[src/rtl/pkt_sched_pkg.sv]
// Shared types and constants for the PB/PP build-then-parse job scheduler.
package pkt_sched_pkg;

    localparam int unsigned ADDR_W   = 32;
    localparam int unsigned CNT_W    = 4;
    localparam int unsigned STATUS_W = 6;

    localparam int unsigned ST_OK         = 0;
    localparam int unsigned ST_ECC_CORR   = 1;
    localparam int unsigned ST_ECC_UNCORR = 2;
    localparam int unsigned ST_CRC_ERR    = 3;
    localparam int unsigned ST_MISMATCH   = 4;
    localparam int unsigned ST_TIMEOUT    = 5;

    typedef struct packed {
        logic [ADDR_W-1:0] addr_in;
        logic [ADDR_W-1:0] addr_out;
        logic [CNT_W-1:0]  byte_cnt;
        logic [CNT_W-1:0]  pkt_type;
        logic              ecc_en;
        logic              crc_en;
        logic              ins_ecc_err;
        logic              ins_crc_err;
        logic              ignore_ecc_err;
    } job_t;

    typedef enum logic [2:0] {
        IDLE,
        PB_ARM,
        PB_WAIT,
        PP_ARM,
        PP_WAIT,
        REPORT
    } sched_state_e;

    // ok is set only when no other status bit is set.
    function automatic logic [STATUS_W-1:0] make_status(
        input logic timeout,
        input logic mismatch,
        input logic crc_err,
        input logic ecc_uncorr,
        input logic ecc_corr
    );
        logic [STATUS_W-1:0] s;
        s                = '0;
        s[ST_TIMEOUT]    = timeout;
        s[ST_MISMATCH]   = mismatch;
        s[ST_CRC_ERR]    = crc_err;
        s[ST_ECC_UNCORR] = ecc_uncorr;
        s[ST_ECC_CORR]   = ecc_corr;
        s[ST_OK]         = !(timeout || mismatch || crc_err || ecc_uncorr || ecc_corr);
        return s;
    endfunction

endpackage

[src/rtl/pkt_job_fifo.sv]
// Job FIFO for the scheduler; ready is registered and low while held in reset.
module pkt_job_fifo
    import pkt_sched_pkg::*;
#(
    parameter int unsigned FIFO_DEPTH = 4
) (
    input  logic clk,
    input  logic reset,
    input  logic push,
    input  job_t data_in,
    input  logic pop,
    output job_t data_out,
    output logic ready,
    output logic empty,
    output logic busy_nxt
);

    localparam int unsigned PTR_W = $clog2(FIFO_DEPTH);
    localparam int unsigned LVL_W = PTR_W + 1;

    job_t             mem [FIFO_DEPTH];
    logic [PTR_W-1:0] wr_ptr;
    logic [PTR_W-1:0] rd_ptr;
    logic [LVL_W-1:0] level;
    logic [LVL_W-1:0] level_nxt;
    logic             push_ok;
    logic             pop_ok;

    // A full FIFO refuses a push even when a pop happens in the same cycle.
    assign push_ok   = push && ready;
    assign pop_ok    = pop && !empty;
    assign level_nxt = level + LVL_W'(push_ok) - LVL_W'(pop_ok);
    assign empty     = (level == '0);
    assign busy_nxt  = (level_nxt != '0);
    assign data_out  = mem[rd_ptr];

    always_ff @(posedge clk) begin
        if (reset) begin
            wr_ptr <= '0;
            rd_ptr <= '0;
            level  <= '0;
            ready  <= 1'b0;
        end else begin
            if (push_ok) wr_ptr <= wr_ptr + PTR_W'(1);
            if (pop_ok)  rd_ptr <= rd_ptr + PTR_W'(1);
            level <= level_nxt;
            ready <= (level_nxt != LVL_W'(FIFO_DEPTH));
        end
    end

    always_ff @(posedge clk) begin
        if (push_ok) mem[wr_ptr] <= data_in;
    end

endmodule

[src/rtl/pkt_job_sched.sv]
// Sequences one PB build then one PP parse per queued job and reports a status record.
// Define JOB_TIMEOUT_EN to add a per-wait-state watchdog of TIMEOUT_CYC cycles.
module pkt_job_sched
    import pkt_sched_pkg::*;
#(
    parameter int unsigned FIFO_DEPTH = 4
`ifdef JOB_TIMEOUT_EN
    ,
    parameter int unsigned TIMEOUT_CYC = 1024
`endif
) (
    input  logic        clk,
    input  logic        reset,
    input  logic        job_valid,
    output logic        job_ready,
    input  logic [31:0] job_addr_in,
    input  logic [31:0] job_addr_out,
    input  logic [3:0]  job_byte_cnt,
    input  logic [3:0]  job_pkt_type,
    input  logic        job_ecc_en,
    input  logic        job_crc_en,
    input  logic        job_ins_ecc_err,
    input  logic        job_ins_crc_err,
    input  logic        job_ignore_ecc_err,
    output logic        pb_start,
    input  logic        pb_busy,
    input  logic        pb_irq,
    output logic [31:0] pb_addr_in,
    output logic [31:0] pb_addr_out,
    output logic [3:0]  pb_byte_cnt,
    output logic [3:0]  pb_pkt_type,
    output logic        pb_ecc_en,
    output logic        pb_crc_en,
    output logic        pb_ins_ecc_err,
    output logic        pb_ins_crc_err,
    output logic        pp_start,
    input  logic        pp_busy,
    input  logic        pp_irq,
    output logic [31:0] pp_addr_hdr,
    output logic        pp_ignore_ecc_err,
    input  logic        pp_pkt_ecc_corr,
    input  logic        pp_pkt_ecc_uncorr,
    input  logic        pp_pkt_crc_err,
    input  logic [3:0]  pp_pkt_byte_cnt,
    input  logic [3:0]  pp_pkt_type,
    output logic        res_valid,
    input  logic        res_ready,
    output logic [5:0]  res_status,
    output logic        sched_busy
);

    sched_state_e      state;
    job_t              in_job;
    job_t              head_job;
    logic              fifo_empty;
    logic              fifo_busy_nxt;
    logic              pop;
    logic              mismatch;
    logic              tmo_hit;
    logic [ADDR_W-1:0] cur_addr_out;
    logic [CNT_W-1:0]  cur_byte_cnt;
    logic [CNT_W-1:0]  cur_pkt_type;
    logic              cur_ignore;

    assign in_job = '{
        addr_in:        job_addr_in,
        addr_out:       job_addr_out,
        byte_cnt:       job_byte_cnt,
        pkt_type:       job_pkt_type,
        ecc_en:         job_ecc_en,
        crc_en:         job_crc_en,
        ins_ecc_err:    job_ins_ecc_err,
        ins_crc_err:    job_ins_crc_err,
        ignore_ecc_err: job_ignore_ecc_err
    };

    pkt_job_fifo #(
        .FIFO_DEPTH(FIFO_DEPTH)
    ) u_fifo (
        .clk      (clk),
        .reset    (reset),
        .push     (job_valid),
        .data_in  (in_job),
        .pop      (pop),
        .data_out (head_job),
        .ready    (job_ready),
        .empty    (fifo_empty),
        .busy_nxt (fifo_busy_nxt)
    );

    assign pop      = (state == IDLE) && !fifo_empty && !res_valid;
    assign mismatch = (pp_pkt_byte_cnt != cur_byte_cnt) || (pp_pkt_type != cur_pkt_type);

`ifdef JOB_TIMEOUT_EN
    logic [15:0] tmo_cnt;

    assign tmo_hit = (tmo_cnt == 16'(TIMEOUT_CYC - 1));

    // Cleared on the arming edge so it reads 0 in the first wait cycle.
    always_ff @(posedge clk) begin
        if (reset) begin
            tmo_cnt <= '0;
        end else if ((state == PB_ARM && !pb_busy) || (state == PP_ARM && !pp_busy)) begin
            tmo_cnt <= '0;
        end else if (state == PB_WAIT || state == PP_WAIT) begin
            tmo_cnt <= tmo_cnt + 16'd1;
        end
    end
`else
    assign tmo_hit = 1'b0;
`endif

    always_ff @(posedge clk) begin
        if (reset) begin
            state             <= IDLE;
            cur_addr_out      <= '0;
            cur_byte_cnt      <= '0;
            cur_pkt_type      <= '0;
            cur_ignore        <= 1'b0;
            pb_start          <= 1'b0;
            pb_addr_in        <= '0;
            pb_addr_out       <= '0;
            pb_byte_cnt       <= '0;
            pb_pkt_type       <= '0;
            pb_ecc_en         <= 1'b0;
            pb_crc_en         <= 1'b0;
            pb_ins_ecc_err    <= 1'b0;
            pb_ins_crc_err    <= 1'b0;
            pp_start          <= 1'b0;
            pp_addr_hdr       <= '0;
            pp_ignore_ecc_err <= 1'b0;
            res_valid         <= 1'b0;
            res_status        <= '0;
        end else begin
            pb_start <= 1'b0;
            pp_start <= 1'b0;
            case (state)
                IDLE: begin
                    if (pop) begin
                        cur_addr_out   <= head_job.addr_out;
                        cur_byte_cnt   <= head_job.byte_cnt;
                        cur_pkt_type   <= head_job.pkt_type;
                        cur_ignore     <= head_job.ignore_ecc_err;
                        pb_addr_in     <= head_job.addr_in;
                        pb_addr_out    <= head_job.addr_out;
                        pb_byte_cnt    <= head_job.byte_cnt;
                        pb_pkt_type    <= head_job.pkt_type;
                        pb_ecc_en      <= head_job.ecc_en;
                        pb_crc_en      <= head_job.crc_en;
                        pb_ins_ecc_err <= head_job.ins_ecc_err;
                        pb_ins_crc_err <= head_job.ins_crc_err;
                        state          <= PB_ARM;
                    end
                end
                PB_ARM: begin
                    if (!pb_busy) begin
                        pb_start <= 1'b1;
                        state    <= PB_WAIT;
                    end
                end
                PB_WAIT: begin
                    if (pb_irq || tmo_hit) begin
                        pb_addr_in     <= '0;
                        pb_addr_out    <= '0;
                        pb_byte_cnt    <= '0;
                        pb_pkt_type    <= '0;
                        pb_ecc_en      <= 1'b0;
                        pb_crc_en      <= 1'b0;
                        pb_ins_ecc_err <= 1'b0;
                        pb_ins_crc_err <= 1'b0;
                    end
                    if (pb_irq) begin
                        pp_addr_hdr       <= cur_addr_out;
                        pp_ignore_ecc_err <= cur_ignore;
                        state             <= PP_ARM;
                    end else if (tmo_hit) begin
                        res_valid  <= 1'b1;
                        res_status <= make_status(1'b1, 1'b0, 1'b0, 1'b0, 1'b0);
                        state      <= REPORT;
                    end
                end
                PP_ARM: begin
                    if (!pp_busy) begin
                        pp_start <= 1'b1;
                        state    <= PP_WAIT;
                    end
                end
                PP_WAIT: begin
                    // A completion in the watchdog's final cycle is reported normally.
                    if (pp_irq || tmo_hit) begin
                        pp_addr_hdr       <= '0;
                        pp_ignore_ecc_err <= 1'b0;
                        res_valid         <= 1'b1;
                        state             <= REPORT;
                    end
                    if (pp_irq) begin
                        res_status <= make_status(1'b0, mismatch, pp_pkt_crc_err,
                                                  pp_pkt_ecc_uncorr, pp_pkt_ecc_corr);
                    end else if (tmo_hit) begin
                        res_status <= make_status(1'b1, 1'b0, 1'b0, 1'b0, 1'b0);
                    end
                end
                REPORT: begin
                    if (res_ready) begin
                        res_valid  <= 1'b0;
                        res_status <= '0;
                        state      <= IDLE;
                    end
                end
                default: state <= IDLE;
            endcase
        end
    end

    // Tracks the post-edge state so it matches the FSM and FIFO contents each cycle.
    always_ff @(posedge clk) begin
        if (reset) begin
            sched_busy <= 1'b0;
        end else begin
            sched_busy <= pop || fifo_busy_nxt ||
                          ((state != IDLE) && !(state == REPORT && res_ready));
        end
    end

endmodule

[config.mk]
export PLATFORM = asap7
export DESIGN_NAME = pkt_job_sched
export DESIGN_NICKNAME = d
export VERILOG_FILES = /design/src/rtl/pkt_sched_pkg.sv /design/src/rtl/pkt_job_fifo.sv /design/src/rtl/pkt_job_sched.sv
export SDC_FILE = /design/constraint.sdc
export NUM_CORES = 1
export LEC_CHECK = 0
export BUFFER_PORTS_ARGS = -buffer_cell BUFx4_ASAP7_75t_R
export CORE_MARGIN = 3
export CORE_UTILIZATION = 54
export CORNER = BC
export CTS_CLUSTER_SIZE = 16
export DETAILED_ROUTE_END_ITERATION = 16
export PLACE_DENSITY_LB_ADDON = 0.05
export SYNTH_ARGS = -nofsm -noshare
export SYNTH_HDL_FRONTEND = slang
export SYNTH_SLANG_ARGS = --single-unit
[constraint.sdc]
# times in ps, capacitances in fF
create_clock -name clk -period 258 [get_ports clk]
set_clock_uncertainty 20 [all_clocks]
set_input_delay 12.9 -clock clk [delete_from_list [all_inputs] [get_ports clk]]
set_output_delay 12.9 -clock clk [all_outputs]
set_load 2 [all_outputs]
-- Yosys cells after proc, flatten, opt, wreduce, memory -nomap -nowiden
Memories as Yosys holds them, arrays and structs flattened. A register that Yosys moved wholly into a read port is not among the register bits.
Cells that the tools add are included.
- mux-type cells: 44
- add/sub/neg operators: 4
- bitwise logic cells: 2
- reduce and logical (&&, ||, !) cells: 30
- eq/ne operators: 14
- operator list (cell ; number):
    32-bit one-hot mux with 2 select lines ; 3
    32-bit two-way mux ; 5
    3-bit two-way mux ; 6
    3-bit one-hot mux with 6 select lines ; 1
    4-bit one-hot mux with 2 select lines ; 2
    1-bit two-way mux ; 13
    4-bit two-way mux ; 3
    6-bit two-way mux ; 2
    2-bit inequality test (second input constant) ; 6
    1-bit one-hot mux with 2 select lines ; 6
    6-bit one-hot mux with 2 select lines ; 1
    3-bit AND reduction ; 3
    4-bit inequality test ; 2
    3-bit by 2-bit == test with 1-bit output (second input constant) ; 2
    3-bit == test (second input constant) ; 2
    1-bit logical AND ; 6
    3-bit zero test ; 2
    1-bit logical OR ; 6
    6-bit AND reduction ; 1
    2-bit nonzero test ; 3
    3-bit nonzero test ; 2
    2-bit by 1-bit adder with 2-bit output (second input constant) ; 2
    1-bit zero test ; 4
    2-bit two-way mux ; 2
    7 further kinds ; 9
- register bits after elaboration: 171
- RAM bits: 308
- bits of input ports: 96
- output and inout port bits: 120
- logic and storage cells: 119
- memories: 1
- memories (memory ; depth ; width ; read ports ; clocked after memory_dff ; wr ports ; line ; text):
    u_fifo.mem ; 4 ; 77 ; 1 ; 1 ; 1 ; pkt_job_fifo.sv:21 ; job_t mem [FIFO_DEPTH];

-- Longest topological paths before layout
Gate-level depths: netlist of the first run.
- word-level depth: 9
- mapped depth: 11
- depth with buffers taken out: 9

-- Modules after synthesis
A second synthesis of the first run with hierarchy kept.
- cells, all modules: 2415
- area total of the unflattened synthesis: 314.374 um^2
- by module, submodules not included (module ; area each (um^2) ; sequential area each (um^2) ; instances ; cells each):
    pkt_job_fifo ; 212.022 ; 92.729 ; 1 ; 1632
    pkt_job_sched ; 102.352 ; 47.239 ; 1 ; 783

-- Worst setup path before layout of the first run
OpenSTA, ideal clock, no wires.
- path type: reg-to-reg
- from: register u_fifo.level[1]
- to: register sched_busy
- required time: 224.1 ps
- data arrival time: 246.6 ps
- clock period less this slack: 280.5 ps
- setup slack: -22.5 ps
- cell stages (with the launch flop): 11
- cells stage by stage: DFFHQNx1 > NAND3x1 > AND2x2 > BUFx4f > BUFx2 > NAND2x1 > FAx1 > XOR2x2 > XNOR2x2 > AND3x1 > AOI21x1
- longest elaborated chain between the ends: 9
- elaborated cells between the ends (all ways): 10
- RTL lines (item ; line ; text):
    start, declared ; pkt_job_fifo.sv:24 ; logic [LVL_W-1:0] level;
    start signal, assigned ; pkt_job_fifo.sv:46 ; level <= level_nxt;
    branches (longest 7 deep; another with 3-bit by 1-bit adder with 3-bit output) ; -- ;
    1-bit logical OR * (2 in series) ; pkt_job_sched.sv:220 ; sched_busy <= pop || fifo_busy_nxt ||
    end signal, assigned ; pkt_job_sched.sv:220 ;
    end, declared ; pkt_job_sched.sv:49 ; output logic sched_busy
Mark *: on every way between the ends.
A chain may end at the register's enable or synchronous reset.

-- Final worst setup path of the first run
- from: register state[1]
- to: register sched_busy
- longest elaborated chain between the ends: 8
- elaborated cells between the ends (all ways): 13
- RTL lines (item ; line ; text):
    start, declared ; pkt_job_sched.sv:52 ; sched_state_e state;
    start signal, assigned ; pkt_job_sched.sv:115 ; state <= IDLE;
    start signal, assigned ; pkt_job_sched.sv:152 ; state <= PB_ARM;
    start signal, assigned ; pkt_job_sched.sv:158 ; state <= PB_WAIT;
    3-bit zero test ; pkt_job_sched.sv:91 ; assign pop = (state == IDLE) && !fifo_empty && !res_valid;
    1-bit logical AND (2 in series) ; pkt_job_sched.sv:91 ;
    1-bit logical AND ; pkt_job_fifo.sv:31 ; assign pop_ok = pop && !empty;
    3-bit by 1-bit subtractor with 3-bit output ; pkt_job_fifo.sv:32 ; assign level_nxt = level + LVL_W'(push_ok) - LVL_W'(pop_ok);
    3-bit nonzero test ; pkt_job_fifo.sv:34 ; assign busy_nxt = (level_nxt != '0);
    1-bit logical OR ; pkt_job_sched.sv:220 ;
    1-bit logical OR * ; pkt_job_sched.sv:220 ;
Every way passes the cells marked *; elsewhere a longest branch is shown, timed or not.

==> results of run 1 <==
-- worst max-delay path: stages (launching register included) --
cell      delay, ps
DFFHQNx1         42
AND4x2           32
AND2x4           18
AO21x1           17
AND2x2           18
FAx1             15
XOR2x2           29
XNOR2x2          28
AND3x1           15
AOI21x1           9
-- layout by cell type (no fill, tap or decap), drive strengths merged, types with 13 or more instances in the layout --
master,instances
DFFHQN,480
BUF,859
NAND2,164
OR4,34
AOI21,43
INV,290
XNOR2,13
OA211,157
AND2,16
OAI21,33
AO21,360
OA21,152
NOR2,432
-- cell families after synthesis --
kind of cell | synth area share (%)
DFF | 46.26
xor gates and xnor gates | 0.7421
and+or+nand+nor | 19.71
other | 0.01446
buffers and inverters | 8.684
AOI/OAI and AO/OA | 24.52
adders and majority gates | 0.06747
-- power breakdown --
part	switching, mW	total [mW]	internal (mW)
clock network	0.993	2.24	1.25
logic	2.88	6.30	3.42
registers	0.879	5.88	5.00
total	4.75	14.4	9.67
-- per-layer routing --
layer  part of all wire (%)  wire length [um]  vias to the layer above
M1                        -                 -                     9037
M2                       42              2853                    11683
M3                       46              3092                     1047
M4                      8.7               586                      192
M5                      3.2               214                        2
M6                        0                 0                        0
M7                        0                 0                        -
-- flip-flops by register name (all words and copies together), names as in the netlist, 5 cells and up, named ones only --
name / count
u_fifo.mem: 308
cur_addr_out: 32
res_status: 5
pb_addr_in: 32
pp_addr_hdr: 32
pb_addr_out: 32
-- cell type report --
cell class	count	area, um2	area share [%]
repair buffers	815	68.85	18.36
inverters	290	12.70	3.386
multi-input cells	1433	136.8	36.47
clock buffers	44	11.65	3.106
well taps	172	5.016	1.337
tie cells	1	0.04374	0.01166
flip-flops and latches	480	140.0	37.33
-- what timing repair did --
item | CTS | global route
setup buffers | 0 | 2
setup endpoints to repair | 0 | 1
resized for setup | 0 | 1
hold buffers | 514 | 0
hold endpoints to repair | 386 | 0
-- metrics by stage --
stage | total power [mW] | std cells
floorplan | 10.83 | 2384
global placement | 11.80 | 2675
detailed placement | 11.85 | 2675
CTS | 14.42 | 3233
global route | 14.90 | 3235
finish | 14.43 | 3235
-- path summary, 6_finish.rpt --
path / startpoint / endpoint / slack (ps)
worst max-delay path: state[1]$_SDFFE_PP0P_ / sched_busy$_SDFF_PP0_ / 3
worst min register to register: cur_addr_out[9]$_SDFFE_PP0P_ / cur_addr_out[9]$_SDFFE_PP0P_ / 25
worst min-delay path: job_addr_in[28] / u_fifo.mem[1][73]$_DFFE_PP_ / 5
worst max register to register: state[1]$_SDFFE_PP0P_ / sched_busy$_SDFF_PP0_ / 3
==> summary.md, run 1 <==
| Metric | Value |
|---|---|
| Main flop type after synthesis | DFFHQNx1 |
| Final Max Tran Viols | 0 |
| Final Hold Viols | 0 |
| Syn_nets | 2481 |
| Drt wl/cell | 2.085 um |
| H-tree depth | 2 |
| Die area | 880.3 um2 |
| Setup WS post-layout | 2.869 ps |
| Crit path DAT | 293 ps |
| Gr usage total | 8.967% |
| Core Area | 547.9 um2 |
| Unrepaired setup endpoints after global routing | true |
| Routing usage on M4 | 2.465% |
| Grt M2 use | 21.61% |
| Layout Utilization | 68.45% |
| Drc violations | 0 |
| DIE HEIGHT | 29.67 um |
| Ys Warns | 1 |
| Top Usage Layer GRT | M2 |
| Crit Path Class | reg -> reg |
| Max clock buf depth | 3 |
| DR vias | 21961 |
| Num CTS Buffers | 35 |
| Worst Setup Start Kind | register |
| Via density | 6.789 |
| # port buffers | 214 |
| Place WS | 1.409 ps |
| First-pass GRT wire length | 10.54 mm |
| Hold depth | 7 |
| PwrDens | 38470 mW/mm2 |
| Maxcap violations | 0 |
| Root Driver | BUFx8 |
| Slew headroom | 48.96% |
| Row cnt | 86 |
| Worst hold path class | in -> reg |
| Vias in the first global route | 20366 |
| Total gr overflow | 0 |
| Cell area after layout | 375.1 um2 |
| Period utilization | 98.89% |
| Filler cells | 2811 |
| Flop and latch count out of synthesis | 480 |
| IO Count | 216 |
| Most common cell in the synthesized netlist | DFFHQNx1 |
| Grt M3 use | 17.39% |
| Yosys cell types | 25 |
| Post-synth top area cell | DFFHQNx1 |
| Nets | 3153 |
| Syn Area/Cell | 0.1269 um2 |
| Antenna cell count | 0 |
| Clk slew on worst S/H paths | 14 ps |
| Sequential element share of the synthesized area | 46.26% |
| Status | complete, no violations |
| Crit Path Max Fanout | 6 |
| Drt initial violations | 573 |
| Area growth, synth to finish | 23.97% |
| CP endpoint kind | register |
| TritonCTS clock tree | done |
| Mapped Area | 302.6 um2 |
| Skew-Pair Late Insertion Delay | 69 ps |
| Ys async rst share | 0% |
| ANT nets after route | 0 |
| CP required | 295 ps |
| Leakage | 237.9 nW |
| Starting Density | 55.22% |
| Fraction of layout cells with a size suffix above 1 | 39.37% |
| Reg2reg path depth | 9 |
| Hold WS | 4.625 ps |
| Min Clock Period, post-route | 255.1 ps |
| Worst-Margin Slew | 163.3 ps |
| F_max | 3920 MHz |
| Maximum vdd ir drop | 11240 uV |
| DIE WIDTH | 29.67 um |
| First-pass DRT Iterations | 4 |
| Routability cong. | 0.5514 |
| Overall routed net length | 6.746 mm |
| Cells after Synth | 2384 |
| Final setup viols | 0 |
| Commonest cells in the netlist | 480 x DFFHQNx1, 432 x NOR2x1, 360 x AO21x1 |
| Synth top area share | 46.26% |
| Largest net degree at the start of global routing | 61 |
| Setup_tns | 0 ps |
| CTS sink count | 480 |
| HPWL Detailed | 4.477 mm |
| Largest cells by area after synthesis | DFFHQNx1 46%, NOR2x1 12%, AO21x1 10%, OA211x2 6.1%, OA21x2 5.1% |
| Area after DPL | 325.8 um2 |
(Power assumes the default switching activity.)
==> inputs of run 2 (changes only) <==
Settings changed: RECOVER_POWER set to 100.
==> run 2 against run 1 <==
  * Cell count is the same
  * Hold slack is essentially flat
  * Die area is the same
  * Largest power group unchanged
  * Combinational power is essentially flat
  * Critical endpoint unchanged
  * Maximum frequency shrank 0.13%
  * Power is essentially flat
  * Wire length grew 0.15%
==> summary.md, run 2 (synthesized netlist as in run 1, its figures left out) <==
| Metric | Value |
|---|---|
| Status | complete, no violations |
| Slew headroom | 47.93% (-1.0 points) |
| FF/Latch Area | 140.0 um2 (unchanged) |
| DR vias | 21994 (+0.15%) |
| Non-filler cells, final | 3235 (unchanged) |
| Min Clock Period, post-route | 255.5 ps (+0.3278 ps) |
| Via density | 6.799 (+0.15%) |
| Filler cells | 2813 (+0.071%) |
| Crit Path Max Fanout | 6 (unchanged) |
| Worst Setup Start Kind | register |
| TritonCTS clock tree | done |
| Hold depth | 7 (unchanged) |
| Starting Density | 55.22% (unchanged) |
| PwrDens | 38480 mW/mm2 (about the same) |
| Maxcap violations | 0 (unchanged) |
| Drc violations | 0 (unchanged) |
| F_max | 3915 MHz (-0.13%) |
| Most frequent cells in the layout | 524 x BUFx2, 478 x DFFHQNx1, 432 x NOR2x1 |
| Reg2reg path depth | 9 (unchanged) |
| First-pass GRT wire length | 10.54 mm (unchanged) |
| Setup_tns | 0 ps (unchanged) |
| Drt initial violations | 584 (+1.9%) |
| Nets | 3153 (unchanged) |
| Period utilization | 99.02% (+0.13 points) |
| Antenna cell count | 0 (unchanged) |
| Total gr overflow | 0 (unchanged) |
| Placed Instances | 2675 (unchanged) |
| Unrepaired setup endpoints after global routing | true |
| Final Hold Viols | 0 (unchanged) |
| Worst-Margin Slew | 166.6 ps (+3.283 ps) |
| Root Driver | BUFx8 |
| Routability cong. | 0.5514 (unchanged) |
| Layout Utilization | 68.44% (about the same) |
| Buf+Inv Stages, Crit Path | 0 (unchanged) |
| Row cnt | 86 (unchanged) |
| Cell area after layout | 375.0 um2 (about the same) |
| Fraction of layout cells with a size suffix above 1 | 39.37% (unchanged) |
| First-pass DRT Iterations | 4 (unchanged) |
| CP max stage cell | DFFHQNx1 |
| Final Max Tran Viols | 0 (unchanged) |
| Maximum vdd ir drop | 11260 uV (+0.23%) |
| Hold WS | 4.644 ps (+0.01906 ps) |
| Gr usage total | 8.967% (unchanged) |
| CTS sink count | 480 (unchanged) |
| Worst-path cell chain | AND4x2, AND2x4, AO21x1, AND2x2, FAx1, XOR2x2, XNOR2x2, AND3x1, AOI21x1 |
| Most common cell after layout, fill and taps aside | BUFx2 |
| HPWL Detailed | 4.477 mm (unchanged) |
| Max FFs per register | 308 (unchanged) |
| Reg with most FFs | u_fifo.mem |
| Largest net degree at the start of global routing | 61 (unchanged) |
| Max stage delay on crit path | 42 ps (about the same) |
| Area after DPL | 325.8 um2 (unchanged) |
| Final setup viols | 0 (unchanged) |
| Max clock buf depth | 3 (unchanged) |
| IO Count | 216 (unchanged) |
| CP endpoint kind | register |
| Skew-Pair Late Insertion Delay | 69 ps (about the same) |
| ANT nets after route | 0 (unchanged) |
| Core Area | 547.9 um2 (unchanged) |
| Family with the most delay on the worst path | simple AND/OR/NAND/NOR gates |
| Area growth, synth to finish | 23.96% (about the same) |
| Drt wl/cell | 2.088 um (+0.15%) |
| Num CTS Buffers | 35 (unchanged) |
| Clk slew on worst S/H paths | 14 ps (about the same) |
| DIE WIDTH | 29.67 um (unchanged) |
| CP required | 295 ps (about the same) |
| Multi-input combinational cell area | 136.8 um2 (unchanged) |
| Overall routed net length | 6.756 mm (+0.15%) |
| Die area | 880.3 um2 (unchanged) |
| Crit Path Class | reg -> reg |
| DIE HEIGHT | 29.67 um (unchanged) |
| Worst hold path class | in -> reg |
| Stages on worst setup path | 9 (unchanged) |
| # port buffers | 214 (unchanged) |
| Crit path DAT | 293 ps (about the same) |
| Leakage | 237.7 nW (about the same) |
| H-tree depth | 2 (unchanged) |
| Vias in the first global route | 20366 (unchanged) |
## run 2: cell count changes in the layout (fill, tap and decap cells not counted)
cell / delta
BUFx2: +3
BUFx3: -3
## run 2: path summary, 6_finish.rpt
kind	startpoint	endpoint	slack, ps
hold / removal	job_addr_in[28]	u_fifo.mem[1][73]$_DFFE_PP_	5
setup / recovery	state[1]$_SDFFE_PP0P_	sched_busy$_SDFF_PP0_	3
hold reg to reg	cur_addr_out[9]$_SDFFE_PP0P_	cur_addr_out[9]$_SDFFE_PP0P_	25
setup reg to reg	state[1]$_SDFFE_PP0P_	sched_busy$_SDFF_PP0_	3
## run 2: worst min-delay path, cell delays in order
cell and delay [ps]:
BUFx2 11, BUFx2 12, BUFx2 12, BUFx4 17
BUFx2 13, BUFx2 15, AO21x1 15
## run 2: layer usage
metal / routed length [um] / vias to the layer above / track usage (%)
M1: - / 9037 / -
M4: 598 / 194 / 2.465
M3: 3103 / 1079 / 17.39
M6: 0 / 0 / 0
M2: 2841 / 11682 / 21.61
M5: 213 / 2 / 2.126
M7: 0 / - / 0
## run 2: timing repair
| action | 4_1_cts | 5_1_grt |
|---|---|---|
| hold buffers | 514 | 0 |
| hold endpoints to repair | 386 | 0 |
| endpoints found under the setup margin | 0 | 1 |
| setup buffers | 0 | 2 |
| gates resized for setup | 0 | 1 |
## run 2: final cells by class
type | count | area share [%]
multi-input combinational | 1433 | 36.48
clock buffer | 44 | 3.106
tie | 1 | 0.01166
tap | 172 | 1.337
timing repair buffer | 815 | 18.35
sequential | 480 | 37.33
inverter | 290 | 3.386
## run 2: per-stage QoR
step	worst slack, ps	total power [mW]
final	2.541	14.43
after global routing	-2.608	14.90
after CTS	1.156	14.42
after detailed placement	1.409	11.85
after global placement	5.082	11.80
after floorplan	-13.67	10.83
## run 2: where the power goes
group | internal [mW] | switching, mW
Clock | 1.25 | 0.994
Combinational | 3.42 | 2.88
Sequential | 5.00 | 0.879
==> inputs of run 3 (changes only) <==
Settings changed: CORE_UTILIZATION 54 to 60, PLACE_DENSITY_LB_ADDON 0.05 to 0.1.
Clock period 258 ps to 280 ps, I/O delays scaled along.
==> run 3 against run 2 <==
  * Via count increased by 0.21%
  * Combinational power decreased by 10%
  * Global-route usage increased by 0.75 points
  * Flip-flop and latch count unchanged
  * Largest cell class unchanged
  * Largest power group unchanged
==> summary.md, run 3 (synthesized netlist as in run 1, its figures left out) <==
| Metric | Value |
|---|---|
| Status | complete, no violations |
| Clock power share | 15.6% (about the same) |
| Via density | 6.875 (+1.1%) |
| Crit Path Class | reg -> reg |
| Hold WS | 6.794 ps (+2.151 ps) |
| Placed Instances | 2648 (-1.0%) |
| Final setup viols | 0 (unchanged) |
| Final Hold Viols | 0 (unchanged) |
| Area after DPL | 323.8 um2 (-0.60%) |
| Layout Utilization | 74.82% (+6.4 points) |
| TritonCTS clock tree | done |
| Comb power frac | 43.0% (-0.7 points) |
| Gr usage total | 9.719% (+0.75 points) |
| Worst-Margin Slew | 208.3 ps (+41.69 ps) |
| Slew headroom | 34.91% (-13 points) |
| Root Driver | BUFx8 |
| Most frequent cells in the layout | 558 x BUFx2, 479 x DFFHQNx1, 432 x NOR2x1 |
| First-pass GRT wire length | 10.45 mm (-0.91%) |
| FF/Latch Area | 140.0 um2 (about the same) |
| Internal | 8.811 mW (-8.9%) |
| Filler cells | 2485 (-12%) |
| Skew-Pair Late Insertion Delay | 69 ps (about the same) |
| Non-filler cells, final | 3206 (-0.90%) |
| Max FFs per register | 308 (unchanged) |
| First-pass DRT Iterations | 4 (unchanged) |
| IO Count | 216 (unchanged) |
| Core Area | 496.2 um2 (-9.5%) |
| DIE HEIGHT | 28.46 um (-4.1%) |
| Drc violations | 0 (unchanged) |
| H-tree depth | 2 (unchanged) |
| Unrepaired setup endpoints after global routing | false |
| Cell area after layout | 371.2 um2 (-1.0%) |
| Setup WS post-layout | 8.502 ps (+5.961 ps) |
| Antenna cell count | 0 (unchanged) |
| CP endpoint kind | register |
| Largest net degree at the start of global routing | 78 (+28%) |
| Worst Setup Start Kind | register |
| Num CTS Buffers | 35 (unchanged) |
| Place WS | 20.45 ps (+19.04 ps) |
| Fraction of layout cells with a size suffix above 1 | 38.92% (-0.45 points) |
| Min Clock Period, post-route | 271.5 ps (+16.04 ps) |
| Period utilization | 96.96% (-2.1 points) |
| Reg with most FFs | u_fifo.mem |
| Overall routed net length | 6.661 mm (-1.4%) |
| Leakage | 233.4 nW (-1.8%) |
| Routability cong. | 0.5552 (+0.69%) |
| DR vias | 22040 (+0.21%) |
| Switching part of the total | 32.99% (+0.034 points) |
| Maxcap violations | 0 (unchanged) |
| Worst hold path class | in -> reg |
| Crit path DAT | 312 ps (+20 ps) |
| Die area | 809.7 um2 (-8.0%) |
| Nets | 3133 (-0.63%) |
| CTS sink count | 480 (unchanged) |
| CP required | 321 ps (+25 ps) |
| Area growth, synth to finish | 22.69% |
| Max clock buf depth | 3 (unchanged) |
| Crit Path Max Fanout | 31 (+25) |
| Row cnt | 82 (-4.7%) |
| Pwr Total | 13.15 mW (-8.9%) |
| Multi-input combinational cell area | 136.6 um2 (-0.12%) |
| ANT nets after route | 0 (unchanged) |
| Final Max Tran Viols | 0 (unchanged) |
| F_max | 3683 MHz (-5.9%) |
| HPWL Detailed | 4.177 mm (-6.7%) |
| Seq pwr share | 41.3% (+0.5 points) |
| Most common cell after layout, fill and taps aside | BUFx2 |
| Total gr overflow | 0 (unchanged) |
| Drt wl/cell | 2.078 um (-0.51%) |
| Maximum vdd ir drop | 13550 uV (+20%) |
| # port buffers | 214 (unchanged) |
| Clk slew on worst S/H paths | 11 ps (-4 ps) |
| Setup_tns | 0 ps (unchanged) |
| Starting Density | 60.98% (+5.8 points) |
| Drt initial violations | 492 (-16%) |
| Switching pwr | 4.338 mW (-8.8%) |
| Vias in the first global route | 20736 (+1.8%) |
| PwrDens | 35420 mW/mm2 (-7.9%) |
| DIE WIDTH | 28.46 um (-4.1%) |
==> run 3: cell count changes in the layout (fill, tap and decap cells not counted), sizes merged <==
cell  delta
BUF     -21
==> run 3: path summary, 6_finish.rpt <==
kind                                      start                            end  slack [ps]  depth (start not counted)
hold reg to reg   cur_addr_out[11]$_SDFFE_PP0P_  cur_addr_out[11]$_SDFFE_PP0P_          25                          2
setup / recovery        u_fifo.ready$_SDFF_PP0_    u_fifo.mem[3][26]$_DFFE_PP_           9                          7
hold / removal                           pb_irq          state[0]$_SDFFE_PP0P_           7                          8
setup reg to reg        u_fifo.ready$_SDFF_PP0_    u_fifo.mem[3][26]$_DFFE_PP_           9                          7
==> run 3: cell type report <==
type,count,area share (%)
Timing Repair Buffer,795,17.64
Tie cell,1,0.01178
Sequential cell,480,37.71
Inverter,290,3.421
Clock buffer,43,3.119
Multi-Input combinational cell,1433,36.81
Tap cell,164,1.288
==> run 3: layer usage <==
layer / global-route usage (%) / up-vias / wire [um]
M7: 0 / - / 0
M6: 0 / 0 / 0
M5: 2.269 / 2 / 248
M4: 2.629 / 182 / 640
M3: 20.01 / 1149 / 3185
M2: 22.14 / 11711 / 2587
M1: - / 8996 / -
==> run 3: power by group through the flow <==
stage / clock network [mW] / registers, mW / logic (mW)
after global routing: 2.14 / 5.49 / 5.92
after floorplan: 0 / 5.42 / 4.55
after detailed placement: 0 / 5.51 / 5.32
after CTS: 2.07 / 5.43 / 5.67
final: 2.06 / 5.43 / 5.66
after global placement: 0 / 5.50 / 5.27
==> run 3: timing repair <==
| item | CTS | global route |
|---|---|---|
| resized for setup | 0 | 1 |
| endpoints found under the setup margin | 0 | 1 |
| hold buffers | 515 | 0 |
| setup buffers | 0 | 0 |
| hold endpoints to repair | 382 | 0 |
==> run 3: critical path, cell delays in order (launching register included) <==
cell and delay, ps:
DFFHQNx1 35, INVx1 9, AND2x2 27, AND3x2 69, BUFx2 44, NOR2x1 12, AO21x1 17, BUFx2 13
